This design was run with a modified .lib file in place of the original IHP SG13G2 PDK's. Gate delays, capacitances and power were changed (see the excerpt below), so these are not the results of the original IHP SG13G2. The PDK's .lef, .gds and wire RC files are unchanged.

## src/rtl/switch_debouncer.sv

```systemverilog
// switch_debouncer: two-flop synchroniser plus per-bit stability counter for raw slide switches,
// with a one-cycle change strobe and per-bit rising-edge flags.
module switch_debouncer #(
   parameter  int WIDTH         = 8,
   parameter  int STABLE_CYCLES = 4,
   localparam int CNT_W         = $clog2(STABLE_CYCLES + 1)
) (
   input  logic             clock,
   input  logic             n_reset,
   input  logic [WIDTH-1:0] sw_raw,
   output logic [WIDTH-1:0] sw,
   output logic             sw_changed,
   output logic [WIDTH-1:0] sw_rise
);
   localparam logic [CNT_W-1:0] CNT_MAX = CNT_W'(STABLE_CYCLES - 1);
   logic [WIDTH-1:0] r_sync1, r_sync2, r_sw, r_rise;
   logic             r_changed;
   logic [CNT_W-1:0] r_cnt [WIDTH];
   logic [WIDTH-1:0] w_diff, w_done;
   assign w_diff = r_sync2 ^ r_sw;
   always_ff @(posedge clock or negedge n_reset) begin
      if (!n_reset) begin
         r_sync1   <= '0;
         r_sync2   <= '0;
         r_sw      <= '0;
         r_rise    <= '0;
         r_changed <= 1'b0;
      end else begin
         r_sync1   <= sw_raw;
         r_sync2   <= r_sync1;
         r_sw      <= r_sw ^ w_done;
         r_rise    <= w_done & r_sync2;
         r_changed <= |w_done;
      end
   end
   // Counter restarts on agreement and on each accepted update, so it never wraps.
   for (genvar g = 0; g < WIDTH; g++) begin : g_bit
      assign w_done[g] = w_diff[g] & (r_cnt[g] == CNT_MAX);
      always_ff @(posedge clock or negedge n_reset) begin
         if (!n_reset) r_cnt[g] <= '0;
         else          r_cnt[g] <= (!w_diff[g] || w_done[g]) ? '0 : r_cnt[g] + CNT_W'(1);
      end
   end
   assign sw         = r_sw;
   assign sw_changed = r_changed;
   assign sw_rise    = r_rise;
endmodule

```

## config.mk

```make
export PLATFORM = ihp-sg13g2
export DESIGN_NAME = switch_debouncer
export DESIGN_NICKNAME = d
export VERILOG_FILES = /design/src/rtl/switch_debouncer.sv
export SDC_FILE = /design/constraint.sdc
export NUM_CORES = 1
export LEC_CHECK = 0
export ABC_AREA = 1
export BUFFER_PORTS_ARGS = -buffer_cell sg13g2_buf_4
export CAP_MARGIN = 20
export CORE_MARGIN = 20
export CORE_UTILIZATION = 31
export CTS_BUF_LIST = sg13g2_buf_16
export CTS_CLUSTER_DIAMETER = 200
export DETAILED_ROUTE_END_ITERATION = 10
export LIB_FILES = /design/modified/sg13g2_stdcell_typ_1p20V_25C.lib
export SLEW_MARGIN = 15
export SYNTH_ARGS = -nofsm -noshare
export SYNTH_HDL_FRONTEND = slang
export SYNTH_SLANG_ARGS = --single-unit
```

## constraint.sdc

```tcl
create_clock -name clock -period 2.2 [get_ports clock]
set_clock_uncertainty 0.05 [all_clocks]
set_input_delay 0.22 -clock clock [delete_from_list [all_inputs] [get_ports clock]]
set_output_delay 0.22 -clock clock [all_outputs]
set_load 0.02 [all_outputs]
```

## ihp-sg13g2_excerpts/config.mk

```make
# Some lines of ihp-sg13g2/config.mk
# A value set with ?= is a default, which the design's own settings replace.
export DONT_USE_CELLS += \
sg13g2_lgcp_1 \
sg13g2_sighold \
sg13g2_slgcp_1 \
sg13g2_dfrbp_2
export IO_PLACER_V ?= Metal2
export IO_PLACER_H ?= Metal3
export CORE_MARGIN ?= 17.5
export PLACE_DENSITY ?= 0.65
export MIN_ROUTING_LAYER    ?= Metal2
export MAX_ROUTING_LAYER    ?= Metal5
```

## ihp-sg13g2_excerpts/tech.lef

```lef
# Some lines of ihp-sg13g2/lef/sg13g2_tech.lef
LAYER Metal2
  TYPE ROUTING ;
  DIRECTION VERTICAL ;
  PITCH 0.48 ;
  WIDTH 0.20 ;
END Metal2
LAYER Metal3
  TYPE ROUTING ;
  DIRECTION HORIZONTAL ;
  PITCH 0.42 ;
  WIDTH 0.20 ;
END Metal3
LAYER Metal4
  TYPE ROUTING ;
  DIRECTION VERTICAL ;
  PITCH 0.48 ;
  WIDTH 0.20 ;
END Metal4
LAYER Metal5
  TYPE ROUTING ;
  DIRECTION HORIZONTAL ;
  PITCH 0.42 ;
  WIDTH 0.20 ;
END Metal5
# Some lines of ihp-sg13g2/lef/sg13g2_stdcell.lef
SITE CoreSite
  CLASS CORE ;
  SIZE 0.48 BY 3.78 ;
END CoreSite
```

## ihp-sg13g2_excerpts/setRC.tcl

```tcl
# Some lines of ihp-sg13g2/setRC.tcl
# kohm/um and pF/um, for estimates until the routed wires are extracted.
set_layer_rc -layer Metal2 -resistance 2.53519E-03 -capacitance 1.69121E-04
set_layer_rc -layer Metal3 -resistance 1.54329E-03 -capacitance 1.82832E-04
set_layer_rc -layer Metal4 -resistance 6.31424E-04 -capacitance 1.66454E-04
set_layer_rc -layer Metal5 -resistance 6.84051E-04 -capacitance 8.57431E-05
set_wire_rc -signal -resistance 2.07259E-03 -capacitance 1.73072E-04
set_wire_rc -clock -resistance 2.48603E-03 -capacitance 1.44812E-04
```

## ihp-sg13g2_excerpts/modified/cells.lib

```liberty
/* modified .lib (not the original values) */
/* Excerpt of the modified library that the flow read. It holds, for a selection of cell families,
   the type with the most instances after synthesis of the first run. It also covers part of the
   worst setup path after synthesis of the first run. Delay tables are given for some arcs of that
   path, cut to the rows and columns near its slews and loads. Further tables are examples, with
   their first few index points only. Everything else is left out. */
/* /design/modified/sg13g2_stdcell_typ_1p20V_25C.lib (modified) */
library (sg13g2_stdcell_typ_1p20V_25C) {
  delay_model : table_lookup;
  capacitive_load_unit (1,pf);
  leakage_power_unit : "1pW";
  time_unit : "1ns";
  voltage_unit : "1V";
  nom_voltage : 1.2;
  power_lut_template (POWER_7x7ds1) {
    variable_1 : input_transition_time;
    variable_2 : total_output_net_capacitance;
  }
  lu_table_template (TIMING_DELAY_7x7ds1) {
    variable_1 : input_net_transition;
    variable_2 : total_output_net_capacitance;
  }
  power_lut_template (passive_POWER_7x1ds1) {
    variable_1 : input_transition_time;
  }
  cell (sg13g2_a21oi_1) {
    area : 9.072;
    cell_leakage_power : 72.1205;
    pin (Y) {
      direction : "output";
      function : "!((A1*A2)+B1)";
      timing () {
        related_pin : "A1";
        timing_sense : negative_unate;
        timing_type : combinational;
        cell_rise (TIMING_DELAY_7x7ds1) {
          index_1 ("0.0186, 0.0966");
          index_2 ("0.001, 0.0234");
          values ( \
            "0.07834, 0.298434", \
            "0.121322, 0.352641" \
          );
        }
      }
    }
    pin (A1) {
      direction : "input";
      capacitance : 0.00283308;
      rise_capacitance : 0.00280676;
      fall_capacitance : 0.0028594;
    }
    pin (A2) {
      direction : "input";
      capacitance : 0.00286652;
      rise_capacitance : 0.00291007;
      fall_capacitance : 0.00282297;
    }
    pin (B1) {
      direction : "input";
      capacitance : 0.00270559;
      rise_capacitance : 0.00277187;
      fall_capacitance : 0.00263932;
    }
  }
  cell (sg13g2_and3_1) {
    area : 12.7008;
    cell_leakage_power : 57.1982;
    pin (X) {
      direction : "output";
      function : "(A*B*C)";
      timing () {
        related_pin : "A";
        timing_sense : positive_unate;
        timing_type : combinational;
        cell_rise (TIMING_DELAY_7x7ds1) {
          index_1 ("0.0186, 0.0966, 0.174");
          index_2 ("0.001, 0.0234");
          values ( \
            "0.120467, 0.221781", \
            "0.163078, 0.265076", \
            "0.194098, 0.298153" \
          );
        }
      }
    }
    pin (A) {
      direction : "input";
      capacitance : 0.00316965;
      rise_capacitance : 0.00316075;
      fall_capacitance : 0.00317854;
    }
    pin (B) {
      direction : "input";
      capacitance : 0.00314301;
      rise_capacitance : 0.00319566;
      fall_capacitance : 0.00309036;
    }
    pin (C) {
      direction : "input";
      capacitance : 0.0031531;
      rise_capacitance : 0.00322076;
      fall_capacitance : 0.00308544;
    }
  }
  cell (sg13g2_dfrbpq_1) {
    area : 48.9888;
    cell_leakage_power : 214.417;
    pin (Q) {
      direction : "output";
      function : "IQ";
      timing () {
        related_pin : "CLK";
        timing_sense : non_unate;
        timing_type : rising_edge;
        cell_rise (TIMING_DELAY_7x7ds1) {
          index_1 ("0.0186, 0.0966, 0.174");
          index_2 ("0.001, 0.0234, 0.039");
          values ( \
            "0.168817, 0.23928, 0.286062", \
            "0.209394, 0.280478, 0.327385", \
            "0.237116, 0.30807, 0.354965" \
          );
        }
      }
    }
    pin (CLK) {
      direction : "input";
      capacitance : 0.00301895;
      rise_capacitance : 0.00323659;
      fall_capacitance : 0.00276504;
      internal_power () {
        rise_power (passive_POWER_7x1ds1) {
          index_1 ("0.0186, 0.0966");
          values ( \
            "0.0144713, 0.0139653" \
          );
        }
      }
    }
    pin (D) {
      direction : "input";
      capacitance : 0.00154739;
      rise_capacitance : 0.00153639;
      fall_capacitance : 0.00155839;
    }
    pin (RESET_B) {
      direction : "input";
      capacitance : 0.00554446;
      rise_capacitance : 0.00555528;
      fall_capacitance : 0.00553543;
    }
    ff (IQ,IQN) {
      clear : "RESET_B'";
      clocked_on : "CLK";
      next_state : "D";
    }
  }
  cell (sg13g2_inv_1) {
    area : 5.4432;
    cell_leakage_power : 32.7617;
    pin (Y) {
      direction : "output";
      function : "!(A)";
    }
    pin (A) {
      direction : "input";
      capacitance : 0.00329757;
      rise_capacitance : 0.00335708;
      fall_capacitance : 0.00323807;
    }
  }
  cell (sg13g2_inv_2) {
    area : 7.2576;
    pin (Y) {
      direction : "output";
      function : "!(A)";
      timing () {
        related_pin : "A";
        timing_sense : negative_unate;
        timing_type : combinational;
        cell_fall (TIMING_DELAY_7x7ds1) {
          index_1 ("0.0186, 0.0966, 0.174");
          index_2 ("0.001, 0.0468, 0.078");
          values ( \
            "0.0273384, 0.113234, 0.167726", \
            "0.0540646, 0.185253, 0.244963", \
            "0.0678803, 0.23888, 0.309067" \
          );
        }
      }
    }
    pin (A) {
      direction : "input";
      capacitance : 0.00652611;
      rise_capacitance : 0.00664286;
      fall_capacitance : 0.00640935;
    }
  }
  cell (sg13g2_nand2_1) {
    area : 7.2576;
    pin (Y) {
      direction : "output";
      function : "!(A*B)";
      timing () {
        related_pin : "A";
        timing_sense : negative_unate;
        timing_type : combinational;
        cell_rise (TIMING_DELAY_7x7ds1) {
          index_1 ("0.0186, 0.0966, 0.174");
          index_2 ("0.001, 0.0234, 0.039");
          values ( \
            "0.0311237, 0.118999, 0.178232", \
            "0.0598767, 0.177433, 0.238779", \
            "0.0742256, 0.223732, 0.292405" \
          );
        }
      }
      timing () {
        related_pin : "B";
        timing_sense : negative_unate;
        timing_type : combinational;
        cell_fall (TIMING_DELAY_7x7ds1) {
          index_1 ("0.0186, 0.0966");
          index_2 ("0.001, 0.0234");
          values ( \
            "0.0480334, 0.1756", \
            "0.0817813, 0.226132" \
          );
        }
      }
    }
    pin (A) {
      direction : "input";
      capacitance : 0.00305909;
      rise_capacitance : 0.0031033;
      fall_capacitance : 0.00301487;
    }
    pin (B) {
      direction : "input";
      capacitance : 0.00315681;
      rise_capacitance : 0.00328179;
      fall_capacitance : 0.00303181;
    }
  }
  cell (sg13g2_nand2_2) {
    area : 10.8864;
    cell_leakage_power : 64.238;
    pin (Y) {
      direction : "output";
      function : "!(A*B)";
      timing () {
        related_pin : "B";
        timing_sense : negative_unate;
        timing_type : combinational;
        cell_fall (TIMING_DELAY_7x7ds1) {
          index_1 ("0.0186, 0.0966, 0.174");
          index_2 ("0.001, 0.0468");
          values ( \
            "0.0459495, 0.182463", \
            "0.078577, 0.23311", \
            "0.096895, 0.276333" \
          );
        }
      }
      internal_power () {
        related_pin : "B";
        rise_power (POWER_7x7ds1) {
          index_1 ("0.0186, 0.0966");
          index_2 ("0.001, 0.0468");
          values ( \
            "0.00414461, 0.00450287", \
            "0.00384216, 0.00420787" \
          );
        }
      }
    }
    pin (A) {
      direction : "input";
      capacitance : 0.00592712;
      rise_capacitance : 0.00602527;
      fall_capacitance : 0.00582897;
    }
    pin (B) {
      direction : "input";
      capacitance : 0.00605592;
      rise_capacitance : 0.00630945;
      fall_capacitance : 0.00580239;
    }
  }
  cell (sg13g2_nor2_1) {
    area : 7.2576;
    cell_leakage_power : 43.9495;
    pin (Y) {
      direction : "output";
      function : "!(A+B)";
      internal_power () {
        related_pin : "B";
        rise_power (POWER_7x7ds1) {
          index_1 ("0.0186, 0.0966, 0.174");
          index_2 ("0.001, 0.0234, 0.039");
          values ( \
            "0.00304878, 0.00361903, 0.00362245", \
            "0.00293493, 0.00327331, 0.00332179", \
            "0.00314524, 0.00324312, 0.00326911" \
          );
        }
      }
    }
    pin (A) {
      direction : "input";
      capacitance : 0.00301027;
      rise_capacitance : 0.00298206;
      fall_capacitance : 0.00303849;
    }
    pin (B) {
      direction : "input";
      capacitance : 0.00288987;
      rise_capacitance : 0.00296284;
      fall_capacitance : 0.00281689;
    }
  }
  cell (sg13g2_nor2_2) {
    area : 10.8864;
    pin (Y) {
      direction : "output";
      function : "!(A+B)";
      timing () {
        related_pin : "B";
        timing_sense : negative_unate;
        timing_type : combinational;
        cell_rise (TIMING_DELAY_7x7ds1) {
          index_1 ("0.0186, 0.0966");
          index_2 ("0.001, 0.0234");
          values ( \
            "0.042864, 0.137058", \
            "0.0711872, 0.183874" \
          );
        }
      }
    }
    pin (A) {
      direction : "input";
      capacitance : 0.00574529;
      rise_capacitance : 0.00570002;
      fall_capacitance : 0.00579055;
    }
    pin (B) {
      direction : "input";
      capacitance : 0.00554828;
      rise_capacitance : 0.00569361;
      fall_capacitance : 0.00540293;
    }
  }
  cell (sg13g2_o21ai_1) {
    area : 9.072;
    cell_leakage_power : 78.5168;
    pin (Y) {
      direction : "output";
      function : "!((A1+A2)*B1)";
      timing () {
        related_pin : "A1";
        timing_sense : negative_unate;
        timing_type : combinational;
        cell_rise (TIMING_DELAY_7x7ds1) {
          index_1 ("0.0186, 0.0966");
          index_2 ("0.001, 0.0234, 0.039");
          values ( \
            "0.0989254, 0.330968, 0.489856", \
            "0.141115, 0.378927, 0.538235" \
          );
        }
      }
    }
    pin (A1) {
      direction : "input";
      capacitance : 0.00310183;
      rise_capacitance : 0.00318705;
      fall_capacitance : 0.00301661;
    }
    pin (A2) {
      direction : "input";
      capacitance : 0.00307335;
      rise_capacitance : 0.00324534;
      fall_capacitance : 0.00290137;
    }
    pin (B1) {
      direction : "input";
      capacitance : 0.00295286;
      rise_capacitance : 0.00303565;
      fall_capacitance : 0.00287007;
    }
  }
}
```

# results with the modified .lib
# Word-level counts from Yosys, hierarchy flattened
# Cells that the tools add are included.
op_classes:
  muxes: 8
  n_addsub: 8
  n_bitwise: 11
  eq_ne: 8
  reduce_logical: 17
ops:
  columns: ["op", "count"]
  rows:
  - ["adder 3 x 1 -> 3 bit (second input constant)", 8]
  - ["== test 3 x 2 -> 1 bit (second input constant)", 8]
  - ["two-way mux 3 bit", 8]
  - ["bitwise XOR 8 bit", 2]
  - ["AND 1 bit", 8]
  - ["AND 8 bit", 1]
  - ["logical NOT 1 bit", 8]
  - ["logical OR 1 bit", 8]
  - ["OR reduction 8 bit", 1]
word_totals:
  regBits: 57
  inputBits: 10

# Depth between registers and ports, before layout
# Gate-level depths: netlist of the first run.
logic_depth:
  depth_word: 4
  mapped_depth: 7
  ltp_nobuf: 7

# Least setup slack after synthesis of the first run
# No wires, ideal clock.
synth_path:
  path_kind: "register -> register"
  startpoint: "register r_sw[7] (netlist: sw[7])"
  endpoint: "register r_changed (netlist: sw_changed)"
  period_less_slack_ns: 0.990
  stages_incl_launch_ff: 8
  arrival_time_ns: 0.803
  path_slack_ns: 1.210
  t_required_ns: 2.014
  path_buffers: 0
  setup_time_ns: 0.136
  cell_sequence: "dfrbpq_1 inv_2 nand2_1 nand2_2 nand2_1 nand2_2 nor2_2 nand2_1"
synth_between:
  elab_chain_len: 3
synth_lines:
  columns: ["element", "line", "text"]
  rows:
  - ["start, declared", "16", "logic [WIDTH-1:0] r_sync1, r_sync2, r_sw, r_rise;"]
  - ["start signal, assigned", "31", "r_sw <= r_sw ^ w_done;"]
  - ["bitwise XOR 8 bit", "20", "assign w_diff = r_sync2 ^ r_sw;"]
  - ["AND 1 bit", "38", "assign w_done[g] = w_diff[g] & (r_cnt[g] == CNT_MAX);"]
  - ["OR reduction 8 bit", "33", "r_changed <= |w_done;"]
  - ["end signal, assigned", "33", null]
  - ["end, declared", "17", "logic r_changed;"]
# No other way between the ends.

# Worst setup path in the final report of the first run
# Same ends and word-level chain as after synthesis.

# Cells and area after synthesis of the first run, for the excerpt's cell types
synth_cells_by_type:
  columns: ["lib_cell", "count", "total_area_um2"]
  rows:
  - ["dfrbpq_1", 57, 2792.4]
  - ["nor2_1", 31, 225.0]
  - ["nand2_2", 25, 272.2]
  - ["nand2_1", 17, 123.4]
  - ["inv_1", 14, 76.2]
  - ["nor2_2", 9, 98.0]
  - ["a21oi_1", 8, 72.6]
  - ["inv_2", 7, 50.8]
  - ["and3_1", 6, 76.2]
  - ["o21ai_1", 2, 18.1]
  - ["other types (3)", 15, 136.1]
  - ["all cells", 191, 3940.9]

# Worst setup path after synthesis of the first run, arc by arc
# No wires, ideal clock.
synth_launch:
  path_kind: "register -> register"
  launch_clk_at_ns: 0.0000
synth_path_arcs:
  columns: ["lib_cell", "pins", "edges", "input_slew_ns", "output_load_pF", "arc_delay_ns", "out_arrival_ns"]
  rows:
  - ["dfrbpq_1", "CLK -> Q", "rise -> rise", 0.0000, 0.0330, 0.2581, 0.2581]
  - ["inv_2", "A -> Y", "rise -> fall", 0.1527, 0.0060, 0.0817, 0.3398]
  - ["nand2_1", "A -> Y", "fall -> rise", 0.0581, 0.0063, 0.0701, 0.4098]
  - ["nand2_2", "B -> Y", "rise -> fall", 0.0591, 0.0094, 0.0897, 0.4996]
  - ["nand2_1", "A -> Y", "fall -> rise", 0.0690, 0.0093, 0.0892, 0.5888]
  - ["nand2_2", "B -> Y", "rise -> fall", 0.0771, 0.0054, 0.0848, 0.6736]
  - ["nor2_2", "B -> Y", "fall -> rise", 0.0482, 0.0033, 0.0639, 0.7375]
  - ["nand2_1", "B -> Y", "rise -> fall", 0.0516, 0.0016, 0.0657, 0.8032]
synth_capture:
  arrival_time_ns: 0.8032
  t_required_ns: 2.0136
  path_slack_ns: 1.2105

# results with the modified .lib
==> results of run 1 <==
-- critical path, cell delays in order, from the launching register on --
cell      delay (ns)
dfrbpq_1        0.26
inv_2           0.08
nand2_1         0.07
nand2_2         0.11
nand2_1         0.11
nand2_2         0.10
nor2_2          0.08
nand2_1         0.08
-- per-stage QoR --
stage	utilization [%]	hold slack, ns
final	43.4	0.0744
after global routing	43.4	0.0556
after CTS	43.4	0.0596
after detailed placement	35.7	0.152
after global placement	35.7	0.151
after floorplan	-	0.149
-- power breakdown --
part           internal, W  total (W)  switching [W]
registers          0.00224    0.00236       0.000121
clock network      0.00172    0.00217       0.000444
logic             0.000298   0.000551       0.000253
total              0.00426    0.00508       0.000818
-- cells in the mapped netlist --
library cell  instances  area (um^2)
nand2b_1              7         63.5
inv_1                14         76.2
inv_2                 7         50.8
nor2b_1               2         18.1
o21ai_1               2         18.1
nor2_2                9         98.0
a21oi_1               8         72.6
and3_1                6         76.2
nand2_1              17          123
nand2_2              25          272
nor2_1               31          225
dfrbpq_1             57         2790
nor3_1                6         54.4
-- path summary, 6_finish.rpt --
| path | to | slack (ns) | cells after the start |
|---|---|---|---|
| worst max-delay path | sw_changed | 1.13 | 7 |
| worst min-delay path | r_sync2[4] | 0.07 | 1 |
| worst max register to register | sw_changed | 1.13 | 7 |
| worst min register to register | r_sync2[0] | 0.16 | 0 |
| max in group asynchronous | r_sync2[5] | 1.29 | 3 |
| min in group clock | r_sync2[0] | 0.16 | 0 |
-- per-layer routing --
layer | track usage [%] | share of wire (%) | up-vias
Metal1 | - | - | 772
Metal2 | 8.05 | 55 | 520
Metal3 | 5.63 | 44 | 8
Metal4 | 0 | 0.97 | 0
Metal5 | 0 | 0 | -
-- sequential cells by signal (all words and copies together), names as in the netlist --
register / cells
r_cnt: 24
r_sync1: 8
r_sync2: 8
sw: 8
sw_changed: 1
sw_rise: 8
-- layout make-up --
cell class / instances / area, um^2 / share of cell area [%]
inverter: 21 / 127 / 2.38
sequential: 57 / 2790 / 52.3
multi-input combinational: 113 / 1020 / 19.1
clock buffer: 17 / 771 / 14.4
clock inverter: 7 / 38.1 / 0.714
timing repair buffer: 45 / 588 / 11.0
-- cell families (layout without fill, tap and decap cells) --
group	Yosys count	after routing	synth area share, %
AND/OR/NAND/NOR	103	103	23.6
buffers and inverters	21	90	3.22
AO/OA/AOI/OAI	10	10	2.30
flip-flops	57	57	70.9
-- what timing repair did --
action                                  CTS  global route
hold buffers                              8             0
hold endpoints to repair                  8             0
endpoints found under the setup margin    0             0
==> metrics.txt, run 1 <==
status finished with violations; failing checks fanout limit; yosys warns 1; # port buffers 26; register bit total from synthesis 57; total track usage 3.35%; Hold Crit Class input pin to asynchronous set/reset pin; via count 1300; Max-Cap Viols 0; worst skew pair latency 0.33 ns; total CTS buffers 17; clock slew seen by the registers of the worst setup and hold paths 0.03 ns; post-place setup slack 0.936 ns; CTS tree done; Placed Cells 228; worst endpoint required time 2.34 ns; Clock Sinks 57; final hold violation count 0; drt first pass iters 4; Mapped Avg Cell Area 20.6 um^2; WL Metal4 50 um; Pleak 298 nW; overall die height 153 um; largest net degree at the start of global routing 17; Mapped Nets 201; relative slew slack 87.6%; HPWL after DPL 3830 um; Slew Limit Fails 0; drt drc 0; sequential element share of the synthesized area 70.9%; final setup vio count 0; clk buf depth 2; total die area 23300 um^2; crit path max fanout 4; drt total wl 5150 um; Startpoint Class flop; TNS Setup 0 ns; nets@finish 265; Layout area overhead 35.5%; root buffer cell buf_16; first-pass GRT wire length 8220 um; crit path launch sw[7]; Tapcells 0; H-tree levels 4; CORE AREA 12300 um^2; Power Total 0.00508 W; setup slack after layout 1.13 ns; DRT iter0 DRCs 40; most frequent cells in the layout dfrbpq_1, nor2_1, buf_4, nand2_2, inv_1; highest clock rate 930 MHz; unrepaired setup endpoints after global routing no; synthesized area 3940 um^2; crit path time final 1.07 ns; Final Cycle Share 48.9%; CP endpoint kind flop; post-synthesis cell count 191; Peak VDD IR 0.00726 V; initial antenna violation count 0; Slew @ Worst Pin 0.311 ns; row cnt 29; vias in the first global route 1385; share of layout cells above drive strength 1 32.3%; Inserted Diodes 0; Worst R2R Start sw[7]; routability cong. 0.492; final instance area 5340 um^2; Final Instance Count excl. Fillers 260; routed len/inst 19.8 um; I/O pin count 27; Metal3 WL post-DR 2260 um; Fill cells 724; number of max-fanout violations in the final report 1; Post-DRT Antenna Nets 0; WS Path Type flop to flop; number of library cell types mapped by synthesis 13; Placement Cell Area 4400 um^2; Metal2 Wirelength 2830 um; most common cell after layout, fill and taps aside dfrbpq_1; crit path DAT 1.22 ns; drt via density 5.00; post-cts resize count 0; grt ovf 0; postcts setup bufs 0; PwrDens 951 nW/um^2; Die Wd 153 um; Starting Density 32.0%
(Power assumes the default switching activity.)
==> run 2: changes to the inputs <==
==> constraint.sdc (replaced) <==
create_clock -name clock -period 1 [get_ports clock]
set_clock_uncertainty 0.05 [all_clocks]
set_input_delay 0.1 -clock clock [delete_from_list [all_inputs] [get_ports clock]]
set_output_delay 0.1 -clock clock [all_outputs]
set_load 0.02 [all_outputs]
# results with the modified .lib
==> run 2 against run 1 <==
Effect of this change:
- hold slack better by 0.058 ns
- critical path depth is 2 lower
- maximum frequency is 11% higher
- combinational power grew to 3.1 times the previous value
- flip-flop and latch count stayed put
- register-to-register slack worse by 1.1 ns
- core utilization is 3.1 points higher
- largest cell class unchanged
- power is 130% higher
- global-route usage is 0.30 points higher
- final cell count is 7.7% higher
- critical path type unchanged
- the run still ends with fanout limit unresolved
==> metrics.txt, run 2 (same netlist as run 1, synthesis figures left out) <==
TNS Setup 0 ns (unchanged); final hold violation count 0 (unchanged); first-pass GRT wire length 9080 um (+11%); HPWL after DPL 3880 um (+1.4%); CORE AREA 12300 um^2 (unchanged); failing checks fanout limit; total track usage 3.65% (+0.30 points); relative slew slack 93.9% (+6.3 points); row cnt 29 (unchanged); most common cell after layout, fill and taps aside dfrbpq_1; overall die height 153 um (unchanged); CTS tree done; drt total wl 5440 um (+5.7%); Post-DRT Antenna Nets 0 (unchanged); drt drc 0 (unchanged); most frequent cells in the layout dfrbpq_1, nand2_2, nor2_1, buf_4, inv_1; final setup vio count 0 (unchanged); drt via density 4.87 (-2.6%); Metal3 Track Usage GR 6.02% (+0.39 points); worst endpoint required time 1.13 ns (-1.21 ns); max reg flops 24 (unchanged); total CTS buffers 17 (unchanged); Hold Crit Class input pin to asynchronous set/reset pin; routed len/inst 19.4 um (-1.9%); Tapcells 0 (unchanged); clock slew seen by the registers of the worst setup and hold paths 0.04 ns (about the same); total die area 23300 um^2 (unchanged); largest net degree at the start of global routing 17 (unchanged); H-tree levels 4 (unchanged); # port buffers 26 (unchanged); number of max-fanout violations in the final report 1 (unchanged); clk buf depth 2 (unchanged); Slew Limit Fails 0 (unchanged); Max-Cap Viols 0 (unchanged); Metal2 GRT Util 8.91% (+0.86 points); unrepaired setup endpoints after global routing yes; CP endpoint kind flop; most used routing layer Metal2; Layout area overhead 45.1%; crit path time final 0.968 ns (-0.107 ns); Die Wd 153 um (unchanged); Starting Density 32.0% (unchanged); Core Util, Final 46.4% (+3.1 points); Startpoint Class flop; PwrDens 2040 nW/um^2 (+110%); DRT iter0 DRCs 50 (+25%); Largest Register r_cnt; GR Util Metal4 0% (unchanged); via count 1364 (+4.9%); root buffer cell buf_16; worst skew pair latency 0.33 ns (about the same); Slew @ Worst Pin 0.154 ns (-0.157 ns); Peak VDD IR 0.0260 V (+260%); I/O pin count 27 (unchanged); crit path DAT 1.10 ns (-0.12 ns); WS Path Type flop to flop; crit path max fanout 3 (-1); Final Cycle Share 96.8% (+48 points); grt ovf 0 (unchanged); drt first pass iters 4 (unchanged); vias in the first global route 1558 (+12%); Inserted Diodes 0 (unchanged); share of layout cells above drive strength 1 43.6% (+11 points); routability cong. 0.489 (-0.65%); Pleak 287 nW (-3.9%); initial antenna violation count 0 (unchanged); highest clock rate 1030 MHz (+11%); nets@finish 285 (+7.5%); status finished with violations; Clock Sinks 57 (unchanged)
-- run 2: cell types whose count changed in the layout (fill, tap and decap cells not counted), sizes merged --
cell	before	now
buf	54	72
dlygate4sd3	8	10
-- run 2: through the flow --
stage	hold WS (ns)	std cells	total power (W)	cell area [um^2]	setup WS, ns
after CTS	0.121	279	0.0116	5610	0.000340
after global routing	0.123	280	0.0120	5720	-0.0386
after floorplan	0.0848	191	0.00589	3940	0.0105
final	0.132	280	0.0117	5720	0.0322
after global placement	0.150	240	0.00653	4550	-0.0407
after detailed placement	0.150	240	0.00657	4550	-0.0430
-- run 2: what timing repair did --
item | CTS | global route
endpoints found under the hold margin | 9 | 0
pin swaps | 0 | 4
gates cloned | 0 | 0
endpoints found under the setup margin | 7 | 11
resized for setup | 14 | 24
hold buffers | 10 | 0
setup buffers | 5 | 1
-- run 2: cell type report --
type	instances	area (um^2)
Fill cell	699	6600
Sequential cell	57	2810
Multi-Input combinational cell	113	1080
Timing Repair Buffer	65	880
Clock buffer	17	771
Inverter	21	140
Clock inverter	7	38.1
-- run 2: worst max-delay path, stage by stage, from the launching register on --
cell      delay (ns)
dfrbpq_1        0.22
nand2_2         0.11
nor2_2          0.13
buf_1           0.14
nand2_1         0.08
o21ai_1         0.07
-- run 2: final timing paths --
kind                            startpoint    endpoint  slack, ns  depth (start not counted)
worst min-delay path               n_reset    r_cnt[5]       0.13                          2
worst max-delay path              r_cnt[0]       sw[7]       0.03                          5
min in group clock              r_sync1[2]  r_sync2[2]       0.16                          0
worst min register to register  r_sync1[2]  r_sync2[2]       0.16                          0
max in group asynchronous          n_reset   r_cnt[16]       0.31                          2
worst max register to register    r_cnt[0]       sw[7]       0.03                          5
-- run 2: report_power, final --
part           total, W  internal [W]  switching (W)
registers       0.00521       0.00495       0.000255
logic           0.00169       0.00101       0.000680
clock network   0.00479       0.00379       0.000997
-- run 2: metal layers --
metal / wire, um / vias to the layer above / part of all wire [%]
Metal1: - / 807 / -
Metal2: 3050 / 552 / 56
Metal3: 2370 / 5 / 43
Metal4: 20 / 0 / 0.37
Metal5: 0 / - / 0
==> run 3: changes to the inputs <==
--- a/config.mk
+++ b/config.mk
@@ -6,14 +6,16 @@
 export NUM_CORES = 1
 export LEC_CHECK = 0
 export ABC_AREA = 1
-export BUFFER_PORTS_ARGS = -buffer_cell sg13g2_buf_4
+export ABC_CLOCK_PERIOD_IN_PS = 1000
 export CAP_MARGIN = 20
 export CORE_MARGIN = 20
 export CORE_UTILIZATION = 31
 export CTS_BUF_LIST = sg13g2_buf_16
 export CTS_CLUSTER_DIAMETER = 200
 export DETAILED_ROUTE_END_ITERATION = 10
+export DONT_BUFFER_PORTS = 1
 export LIB_FILES = /design/modified/sg13g2_stdcell_typ_1p20V_25C.lib
+export SETUP_SLACK_MARGIN = 0.02
 export SLEW_MARGIN = 15
 export SYNTH_ARGS = -nofsm -noshare
 export SYNTH_HDL_FRONTEND = slang
# results with the modified .lib
==> run 3 against run 2 <==
Effect of this change:
- the flow finishes with violations (hold timing, fanout limit)
- wire length decreased by 4.1%
- final cell count decreased by 12%
- via count decreased by 5.3%
- die area unchanged
- largest power group unchanged
- maximum frequency decreased by 0.19%
- hold slack got worse by 0.31 ns
- worst setup slack got worse by 0.0018 ns
- clock-buffer cell count unchanged
- critical endpoint is now sw_changed
- global-route usage decreased by 0.20 points
==> metrics.txt, run 3 (same netlist as run 1, synthesis figures left out) <==
Final Instance Count excl. Fillers 247 (-12%); nets@finish 244 (-14%); Max-Cap Viols 0 (unchanged); unrepaired setup endpoints after global routing yes; Final Cycle Share 97.0% (+0.18 points); first-pass GRT wire length 8410 um (-7.4%); Final Hold Slack -0.174 ns (-0.306 ns); Max stage delay on crit path 0.22 ns (about the same); total track usage 3.45% (-0.20 points); total die area 23300 um^2 (unchanged); crit path launch sw[2]; CP delay by family, top simple AND/OR/NAND/NOR gates; share of layout cells above drive strength 1 36.0% (-7.5 points); Worst R2R Start sw[2]; Pleak 305 nW (+6.4%); WL Metal4 0 um (-100%); Largest Register r_cnt; final setup vio count 0 (unchanged); Placement Cell Area 4050 um^2 (-11%); CORE AREA 12300 um^2 (unchanged); # port buffers 0 (-100%); Hold Crit Class input pin to asynchronous set/reset pin; grt ovf 0 (unchanged); critical path depth 6 (+1); Post-DRT Antenna Nets 0 (unchanged); drt total wl 5210 um (-4.1%); worst endpoint required time 1.15 ns (+0.02 ns); drt first pass iters 2 (-2); failing checks hold timing, fanout limit; clock slew seen by the registers of the worst setup and hold paths 0.04 ns (about the same); Tapcells 0 (unchanged); root buffer cell buf_16; critical path cell sequence nand2b_1 > nand2_2 > nand2_2 > nand2_1 > nor2_2 > nand2_1; R2R Path End sw_changed; largest net degree at the start of global routing 58 (+41); Slew Limit Fails 0 (unchanged); Slew @ Worst Pin 0.171 ns (+0.0166 ns); Layout area overhead 31.3%; Peak VDD IR 0.0186 V (-28%); crit path max fanout 3 (unchanged); Worst R2R Path Depth 6 (+1); vias in the first global route 1368 (-12%); final instance area 5170 um^2 (-9.5%); Core Util, Final 42.0% (-4.4 points); initial antenna violation count 0 (unchanged); routed len/inst 21.1 um (+8.7%); relative slew slack 93.2% (-0.66 points); Starting Density 32.0% (unchanged); drt drc 0 (unchanged); DRT iter0 DRCs 43 (-14%); highest clock rate 1030 MHz (-0.19%); Metal3 WL post-DR 2270 um (-4.2%); crit path DAT 1.12 ns (+0.02 ns); final hold violation count 57 (+57); most frequent cells in the layout dfrbpq_1, nand2_2, nor2_1, inv_1, buf_16; R2R Setup Slk 0.03 ns (about the same); most common cell after layout, fill and taps aside dfrbpq_1; routability cong. 0.490 (+0.25%); Inserted Diodes 0 (unchanged); overall die height 153 um (unchanged); row cnt 29 (unchanged); hold_buf cts 8 (-2); status finished with violations; WP buf/inv 0 (-1); CP endpoint kind flop; crit path time final 0.970 ns (+0.00181 ns); Startpoint Class flop; worst skew pair latency 0.34 ns (about the same); number of max-fanout violations in the final report 1 (unchanged); HPWL after DPL 3430 um (-12%); drt via density 5.23 (+7.4%); Placed Cells 205 (-15%); max reg flops 24 (unchanged); PwrDens 2180 nW/um^2 (+6.6%); H-tree levels 4 (unchanged); slowest CP cell dfrbpq_1; I/O pin count 27 (unchanged); crit path to sw_changed; Clock Sinks 57 (unchanged); CTS tree done; total CTS buffers 17 (unchanged); Die Wd 153 um (unchanged); clk buf depth 2 (unchanged); via count 1292 (-5.3%); WS Path Type flop to flop; Metal2 Wirelength 2950 um (-3.4%)
[run 3: changes by cell type in the layout (fill, tap and decap cells not counted), moves of 2 or more]
cell,before,now
buf_4,24,0
inv_1,18,25
buf_8,8,2
buf_2,7,2
buf_1,16,12
dlygate4sd3_1,10,8
nor3_1,4,2
nor3_2,2,4
[run 3: how the worst min path moves through the flow]
| stage | from | end | slack [ns] | cells after the start |
|---|---|---|---|---|
| 2_1_floorplan | sw_raw[0] | r_sync1[0] | 0.08 | 0 |
| 3_3_place_gp | sw_raw[6] | r_sync1[6] | 0.08 | 0 |
| 3_5_place_dp | sw_raw[6] | r_sync1[6] | 0.08 | 0 |
| 4_1_cts | n_reset | r_sync1[4] | -0.17 | 0 |
| 5_1_grt | n_reset | r_sync1[4] | -0.19 | 0 |
| 6_report | n_reset | r_sync1[4] | -0.17 | 0 |
[run 3: layout make-up]
class                           instances  area (um^2)
Fill cell                             724         7140
Sequential cell                        57         2810
Multi-Input combinational cell        113         1090
Clock buffer                           17          771
Timing Repair Buffer                   24          283
Inverter                               21          142
Clock inverter                         15         81.6
[run 3: per-layer routing]
| metal | up-vias | share of wire (%) | global-route usage [%] |
|---|---|---|---|
| Metal4 | 0 | 0 | 0 |
| Metal2 | 544 | 57 | 8.32 |
| Metal3 | 0 | 43 | 5.75 |
| Metal5 | - | 0 | 0 |
| Metal1 | 748 | - | - |
[run 3: through the flow]
stage	power [W]	setup slack, ns	hold slack (ns)	TNS (ns)
finish	0.0113	0.0304	-0.174	0
global route	0.0116	-0.0352	-0.188	-0.0352
CTS	0.0112	0.0119	-0.171	0
detailed placement	0.00622	-0.0512	0.0850	-0.0512
global placement	0.00618	-0.0256	0.0850	-0.0256
floorplan	0.00590	0.0246	0.0848	0
[run 3: report_power, final]
group          switching (W)  internal (W)  total, W
clock network        0.00103       0.00382   0.00486
registers           0.000274       0.00495   0.00523
logic               0.000574      0.000610   0.00118
total                0.00188       0.00939    0.0113
[run 3: timing repair]
item	CTS	global route
gates resized for setup	8	25
setup buffers	0	2
pin swaps	0	7
hold endpoints to repair	65	57
setup endpoints to repair	3	12
